## config.mk

```make
export PLATFORM = asap7
export DESIGN_NAME = cache_controller_flat
export DESIGN_NICKNAME = d
export VERILOG_FILES = /design/src/rtl/cache_controller_if.sv /design/src/rtl/cache_controller.sv /design/src/flat_wrapper.sv
export SDC_FILE = /design/constraint.sdc
export NUM_CORES = 1
export LEC_CHECK = 0
export ABC_AREA = 1
export BUFFER_PORTS_ARGS = -buffer_cell BUFx3_ASAP7_75t_R
export CAP_MARGIN = 20
export CORE_ASPECT_RATIO = 0.7
export CORE_MARGIN = 1
export CORE_UTILIZATION = 24
export CORNER = BC
export CTS_BUF_LIST = BUFx16f_ASAP7_75t_R
export DETAILED_ROUTE_END_ITERATION = 8
export GPL_ROUTABILITY_DRIVEN = 0
export PLACE_DENSITY = 0.59
export SYNTH_ARGS = -nofsm -noshare
export SYNTH_HDL_FRONTEND = slang
export SYNTH_SLANG_ARGS = --single-unit
```

## constraint.sdc

```tcl
# times in ps, capacitances in fF
create_clock -name clk_100 -period 170 [get_ports clk_100]
set_clock_uncertainty 20 [all_clocks]
set_input_delay 8.5 -clock clk_100 [delete_from_list [all_inputs] [get_ports clk_100]]
set_output_delay 8.5 -clock clk_100 [all_outputs]
set_load 1 [all_outputs]
```

## src/rtl/cache_controller_if.sv

```systemverilog
// ---------------------------------------------------------------------------
// cache_controller_if : CPU, cache and main-memory buses of the cache controller
// Revision 1.0 - initial release
// ---------------------------------------------------------------------------
`default_nettype none

interface cache_controller_if #(
  parameter int ADDR_W = 16,
  parameter int DATA_W = 16
);
  logic              cpu_req;
  logic              cpu_we;
  logic [ADDR_W-1:0] cpu_addr;
  logic [DATA_W-1:0] cpu_wdata;
  logic [DATA_W-1:0] cpu_rdata;
  logic              cpu_done;
  logic              cpu_busy;

  logic [ADDR_W-1:0] cache_addr;
  logic [DATA_W-1:0] cache_wdata;
  logic              cache_we;
  logic [DATA_W-1:0] cache_rdata;
  logic              cache_hit;

  logic [ADDR_W-1:0] mem_addr;
  logic [DATA_W-1:0] mem_wdata;
  logic              mem_rd_en;
  logic              mem_wr_en;
  logic [DATA_W-1:0] mem_rdata;
  logic              mem_ack;

  // controller side: owns every cache and memory strobe
  modport master (
    input  cpu_req, cpu_we, cpu_addr, cpu_wdata,
    output cpu_rdata, cpu_done, cpu_busy,
    output cache_addr, cache_wdata, cache_we,
    input  cache_rdata, cache_hit,
    output mem_addr, mem_wdata, mem_rd_en, mem_wr_en,
    input  mem_rdata, mem_ack
  );

  modport slave (
    output cpu_req, cpu_we, cpu_addr, cpu_wdata,
    input  cpu_rdata, cpu_done, cpu_busy,
    input  cache_addr, cache_wdata, cache_we,
    output cache_rdata, cache_hit,
    input  mem_addr, mem_wdata, mem_rd_en, mem_wr_en,
    output mem_rdata, mem_ack
  );
endinterface

`default_nettype wire

```

## src/rtl/cache_controller.sv

```systemverilog
// ---------------------------------------------------------------------------
// cache_controller : direct-mapped write-through cache sequencer, read-miss line
//   fill, no write allocate. Optional macro CACHE_PERF_COUNT_EN adds hit/miss counts.
// Revision 1.0 - initial release
// ---------------------------------------------------------------------------
`default_nettype none

module cache_controller #(
  parameter int ADDR_W = 16,
  parameter int DATA_W = 16,
  parameter int OFF_W  = 2
) (
  input  wire logic clk_100,
  input  wire logic rst_n,
`ifdef CACHE_PERF_COUNT_EN
  output logic [15:0] hit_count,
  output logic [15:0] miss_count,
`endif
  cache_controller_if.master bus
);

  localparam logic [2:0] S_IDLE      = 3'd0;
  localparam logic [2:0] S_LOOKUP    = 3'd1;
  localparam logic [2:0] S_CHECK     = 3'd2;
  localparam logic [2:0] S_FILL      = 3'd3;
  localparam logic [2:0] S_FILL_WR   = 3'd4;
  localparam logic [2:0] S_WRITE_MEM = 3'd5;
  localparam logic [2:0] S_RESP      = 3'd6;

  localparam logic [OFF_W-1:0] FILL_LAST = {OFF_W{1'b1}};

  logic [2:0]        state;
  logic [2:0]        next_state;
  logic              req_we;
  logic [ADDR_W-1:0] req_addr;
  logic [DATA_W-1:0] req_wdata;
  logic [OFF_W-1:0]  fill_cnt;
  logic [DATA_W-1:0] fill_data;
  logic [DATA_W-1:0] rdata_q;
  logic [ADDR_W-1:0] fill_addr;

  // line fills always walk the whole line from offset 0
  assign fill_addr = {req_addr[ADDR_W-1:OFF_W], fill_cnt};

  always_ff @(posedge clk_100) begin
    if (!rst_n) state <= S_IDLE;
    else        state <= next_state;
  end

  always_comb begin
    next_state = state;
    case (state)
      S_IDLE:      if (bus.cpu_req) next_state = S_LOOKUP;
      S_LOOKUP:    next_state = S_CHECK;
      S_CHECK: begin
        if (req_we)             next_state = S_WRITE_MEM;
        else if (bus.cache_hit) next_state = S_RESP;
        else                    next_state = S_FILL;
      end
      S_FILL:      if (bus.mem_ack) next_state = S_FILL_WR;
      S_FILL_WR:   next_state = (fill_cnt == FILL_LAST) ? S_LOOKUP : S_FILL;
      S_WRITE_MEM: if (bus.mem_ack) next_state = S_RESP;
      S_RESP:      next_state = S_IDLE;
      default:     next_state = S_IDLE;
    endcase
  end

  always_ff @(posedge clk_100) begin
    if (!rst_n) begin
      req_we    <= 1'b0;
      req_addr  <= '0;
      req_wdata <= '0;
      fill_cnt  <= '0;
      fill_data <= '0;
      rdata_q   <= '0;
    end else begin
      case (state)
        S_IDLE: begin
          if (bus.cpu_req) begin
            req_we    <= bus.cpu_we;
            req_addr  <= bus.cpu_addr;
            req_wdata <= bus.cpu_wdata;
          end
        end
        S_CHECK: begin
          if (!req_we) begin
            if (bus.cache_hit) rdata_q  <= bus.cache_rdata;
            else               fill_cnt <= '0;
          end
        end
        S_FILL:    if (bus.mem_ack) fill_data <= bus.mem_rdata;
        S_FILL_WR: if (fill_cnt != FILL_LAST) fill_cnt <= fill_cnt + 1'b1;
        default: ;
      endcase
    end
  end

`ifdef CACHE_PERF_COUNT_EN
  // marks the CHECK that follows a completed fill so it is not counted
  logic relookup;

  always_ff @(posedge clk_100) begin
    if (!rst_n) begin
      relookup   <= 1'b0;
      hit_count  <= '0;
      miss_count <= '0;
    end else begin
      if (state == S_FILL_WR && fill_cnt == FILL_LAST) relookup <= 1'b1;
      if (state == S_CHECK) begin
        relookup <= 1'b0;
        if (!relookup) begin
          if (bus.cache_hit) begin
            if (hit_count != 16'hFFFF) hit_count <= hit_count + 16'd1;
          end else begin
            if (miss_count != 16'hFFFF) miss_count <= miss_count + 16'd1;
          end
        end
      end
    end
  end
`endif

  always_comb begin
    bus.cpu_rdata   = rdata_q;
    bus.cpu_done    = 1'b0;
    bus.cpu_busy    = (state != S_IDLE);
    bus.cache_addr  = '0;
    bus.cache_wdata = '0;
    bus.cache_we    = 1'b0;
    bus.mem_addr    = '0;
    bus.mem_wdata   = '0;
    bus.mem_rd_en   = 1'b0;
    bus.mem_wr_en   = 1'b0;
    case (state)
      S_LOOKUP: bus.cache_addr = req_addr;
      S_CHECK: begin
        bus.cache_addr = req_addr;
        if (req_we && bus.cache_hit) begin
          bus.cache_we    = 1'b1;
          bus.cache_wdata = req_wdata;
        end
      end
      S_FILL: begin
        bus.mem_addr  = fill_addr;
        bus.mem_rd_en = 1'b1;
      end
      S_FILL_WR: begin
        bus.cache_addr  = fill_addr;
        bus.cache_wdata = fill_data;
        bus.cache_we    = 1'b1;
      end
      S_WRITE_MEM: begin
        bus.mem_addr  = req_addr;
        bus.mem_wdata = req_wdata;
        bus.mem_wr_en = 1'b1;
      end
      S_RESP:  bus.cpu_done = 1'b1;
      default: ;
    endcase
  end

endmodule

`default_nettype wire

```

## src/flat_wrapper.sv

```systemverilog
// flat-port wrapper written by rule: the top's interface ports become plain ports
module cache_controller_flat 
#(
  parameter int ADDR_W = 16,
  parameter int DATA_W = 16,
  parameter int OFF_W  = 2
)
  (clk_100, rst_n, bus_cpu_req, bus_cpu_we, bus_cpu_addr, bus_cpu_wdata, bus_cpu_rdata, bus_cpu_done, bus_cpu_busy, bus_cache_addr, bus_cache_wdata, bus_cache_we, bus_cache_rdata, bus_cache_hit, bus_mem_addr, bus_mem_wdata, bus_mem_rd_en, bus_mem_wr_en, bus_mem_rdata, bus_mem_ack);
  cache_controller_if #(.ADDR_W(ADDR_W), .DATA_W(DATA_W)) bus_i ();
  input  wire logic clk_100;
  input  wire logic rst_n;
  input wire logic [$bits(bus_i.cpu_req)-1:0] bus_cpu_req;
  input wire logic [$bits(bus_i.cpu_we)-1:0] bus_cpu_we;
  input wire logic [$bits(bus_i.cpu_addr)-1:0] bus_cpu_addr;
  input wire logic [$bits(bus_i.cpu_wdata)-1:0] bus_cpu_wdata;
  output wire logic [$bits(bus_i.cpu_rdata)-1:0] bus_cpu_rdata;
  output wire logic [$bits(bus_i.cpu_done)-1:0] bus_cpu_done;
  output wire logic [$bits(bus_i.cpu_busy)-1:0] bus_cpu_busy;
  output wire logic [$bits(bus_i.cache_addr)-1:0] bus_cache_addr;
  output wire logic [$bits(bus_i.cache_wdata)-1:0] bus_cache_wdata;
  output wire logic [$bits(bus_i.cache_we)-1:0] bus_cache_we;
  input wire logic [$bits(bus_i.cache_rdata)-1:0] bus_cache_rdata;
  input wire logic [$bits(bus_i.cache_hit)-1:0] bus_cache_hit;
  output wire logic [$bits(bus_i.mem_addr)-1:0] bus_mem_addr;
  output wire logic [$bits(bus_i.mem_wdata)-1:0] bus_mem_wdata;
  output wire logic [$bits(bus_i.mem_rd_en)-1:0] bus_mem_rd_en;
  output wire logic [$bits(bus_i.mem_wr_en)-1:0] bus_mem_wr_en;
  input wire logic [$bits(bus_i.mem_rdata)-1:0] bus_mem_rdata;
  input wire logic [$bits(bus_i.mem_ack)-1:0] bus_mem_ack;
  assign bus_i.cpu_req = bus_cpu_req;
  assign bus_i.cpu_we = bus_cpu_we;
  assign bus_i.cpu_addr = bus_cpu_addr;
  assign bus_i.cpu_wdata = bus_cpu_wdata;
  assign bus_cpu_rdata = bus_i.cpu_rdata;
  assign bus_cpu_done = bus_i.cpu_done;
  assign bus_cpu_busy = bus_i.cpu_busy;
  assign bus_cache_addr = bus_i.cache_addr;
  assign bus_cache_wdata = bus_i.cache_wdata;
  assign bus_cache_we = bus_i.cache_we;
  assign bus_i.cache_rdata = bus_cache_rdata;
  assign bus_i.cache_hit = bus_cache_hit;
  assign bus_mem_addr = bus_i.mem_addr;
  assign bus_mem_wdata = bus_i.mem_wdata;
  assign bus_mem_rd_en = bus_i.mem_rd_en;
  assign bus_mem_wr_en = bus_i.mem_wr_en;
  assign bus_i.mem_rdata = bus_mem_rdata;
  assign bus_i.mem_ack = bus_mem_ack;
  cache_controller #(.ADDR_W(ADDR_W), .DATA_W(DATA_W), .OFF_W(OFF_W)) u_core (.clk_100(clk_100), .rst_n(rst_n), .bus(bus_i));
endmodule
```

==> metrics.cfg <==
[hold_path]
whs_path_depth=6
hold_path.class=in -> reg
min_from=rst_n
hold_end=u_core.state[2]$_SDFFE_PN0P_

[finish]
areaGrowthSynthToFinish_pct=79.5
final_nets=853
mostFrequentLayoutCells=208 x BUFx2, 186 x BUFx3, 73 x AOI21x1, 68 x DFFHQNx1, 66 x OA21x2
fin_util=0.437
layout_commonest_cell=BUFx2
layout-drive-gt1-share=0.717
design_area_um2=93.2
antenna_cells=0

[synthesis]
synth_simple_gate_area_share=0.148
yosysUniqueCellTypes=27
synth_compound_area_frac=0.367
synth_nets=442
synth_area_um2=51.9
syn_inst=372
ys_seq_area_frac=0.393
synth-adder-area-share=0
syn_area_per_cell_um2=0.140
synth_comb_area_leader=compound AO/OA/AOI/OAI gates
synth_xor_xnor_area_share=0
synth-seq-cells=70
yosysWarnings=1

[critical_path]
r2r_setup_slack_ps=-44
r2r_start=u_core.state[1]$_SDFFE_PN0P_
cp_slowest_stage_delay_ps=51
cp_max_fo=5
required_ps=142
crit_path_cell_trace=BUFx6f > NAND2x2 > NOR2x2 > INVx3 > AND2x4 > BUFx6f > NOR2x2 > BUFx3
start_kind=register
crit_type=reg -> out
endpoint_kind=output port
worst-endpoint-arrival_ps=198
rr_endpoint=u_core.req_wdata[8]$_SDFFE_PN0P_
rr_worst_depth=9
cp_slowest_cell=DFFHQNx2

[die]
die_h_um=14.3
initial_utilization=0.243
coreArea_um2=213
fp-row-count=45
pin_count=155
dieArea_um2=280
fp.dieW_um=19.6

[run_status]
violations=negative setup slack
status=finished with violations

[pwr]
finalPower_mw=3.67
peakVddDrop_v=0.00943
leakage_nw=64.6
p_per_area_nw_per_um2=39400

[routing]
drt-wirelength-per-cell_um=1.87
drt-m2-wl_um=686
wl_m4_um=156
dr_wl_m3_um=730
maxUsedRoutingLayer=M5
viasPerCell=5.79
drc=0
drtPass1Iterations=3
dr_total_vias=5077
ant_nets=0
drtIter0Drc=47
routed_wl_mm=1.64

[cts]
cts_inserted_buffers=9
clock_latency_ps=37
cts_root_buf=BUFx16f
clk_pin_slew_worst_paths_ps=8
cts.sinks=70
h-tree-depth=3
cts_buffer_depth=2
tritoncts=built

[global_routing]
grt_max_degree=18
grtUsageTotal=0.0678
grt_first_pass_wirelength_mm=2.43
grt_pass1_vias=4784
overflow=0

[place]
portBuffers=154
placed_area_um2=71.1
dpl.hpwl_mm=1.10

[run]
cap_violations=0

[sta]
fin_hold_ws_ps=1.52
post-route-period-util=1.33
layout_min_cycle_time_ps=227
worstMarginPinSlew_ps=49.5
worst_slack_ps=-56.8
hold_violations=0
fmax_mhz=4410
slew_headroom=0.845
slew_violations=0
setup_viol=139
rsz0062_at_grt=true

==> Yosys cell counts (all sizes together) <==
| master | instances | area (um2) |
|---|---|---|
| NAND2 | 14 | 1.52 |
| AOI21 | 73 | 8.51 |
| OAI21 | 5 | 0.583 |
| NOR3 | 1 | 0.160 |
| NAND3 | 2 | 0.452 |
| AO21 | 2 | 0.175 |
| DFFHQN | 70 | 20.4 |
| OA21 | 66 | 6.74 |
| INV | 32 | 1.55 |
| NOR2 | 52 | 5.25 |
| AND2 | 2 | 0.233 |
| OAI22 | 20 | 2.92 |
| OA211 | 1 | 0.117 |
| AND3 | 1 | 0.0875 |
| BUF | 31 | 3.22 |
==> logic make-up after synthesis <==
family,Yosys count
AOI/OAI and AO/OA,167
buffers and inverters,63
DFF,70
and+or+nand+nor,72
==> registers in the layout (all words and copies together) (netlist names) <==
name and count:
u_core.req_addr 16, u_core.fill_data 16, u_core.req_wdata 16, u_core.bus.cpu_rdata 16, u_core.req_we 1, u_core.fill_cnt 2
u_core.state 3
==> stage by stage <==
step	std cells	setup slack [ps]	setup TNS [ps]
3_5_place_dp	633	-25.3	-2326
6_report	877	-56.8	-5400
3_3_place_gp	633	-24.1	-2192
5_1_grt	877	-65.2	-6237
2_1_floorplan	372	-18.5	-1431
4_1_cts	804	-60.3	-5564
==> worst max path at each step <==
stage,startpoint,end,slack (ps),cells after the start
6_report,u_core.state[0]$_SDFFE_PN0P_,bus_cache_addr[12],-57,8
5_1_grt,u_core.state[0]$_SDFFE_PN0P_,bus_cache_we,-65,8
4_1_cts,u_core.state[0]$_SDFFE_PN0P_,bus_cache_addr[13],-60,8
3_5_place_dp,u_core.state[1]$_SDFFE_PN0P_,u_core.req_wdata[11]$_SDFFE_PN0P_,-25,6
3_3_place_gp,u_core.state[1]$_SDFFE_PN0P_,u_core.req_addr[12]$_SDFFE_PN0P_,-24,5
2_1_floorplan,u_core.state[1]$_SDFFE_PN0P_,u_core.req_addr[10]$_SDFFE_PN0P_,-18,6
==> routing by layer <==
metal	vias to the layer above	track usage
M6	0	0
M5	0	0.0211
M3	286	0.115
M1	2068	-
M7	-	0
M2	2653	0.165
M4	70	0.0327
==> critical path: cells and delay by family (launching register included) <==
kind                   cells  cell delay, ps
and+or+nand+nor            4              46
buffers and inverters      4              59
DFF                        1              51
==> layout make-up <==
class	instances	area, um2
Clock inverter	5	0.277
Inverter	32	1.68
Timing Repair inverter	1	0.0875
Tap cell	90	2.62
Timing Repair Buffer	430	36.9
Fill cell	949	120
Sequential cell	70	20.4
Clock buffer	10	3.21
Multi-Input combinational cell	239	28.0
==> where the power goes <==
part,total (mW),internal (mW),switching (mW)
Clock,0.823,0.540,0.283
Combinational,1.68,0.904,0.777
Sequential,1.17,0.925,0.242
==> what timing repair did <==
action                                  4_1_cts  5_1_grt
endpoints found under the setup margin      139      139
setup buffers                                11        3
resized for setup                            37        8
endpoints found under the hold margin        70       66
cloned                                       11        1
hold buffers                                135       72
pin swaps                                     5       13
Power figures use the tool's default switching activity.
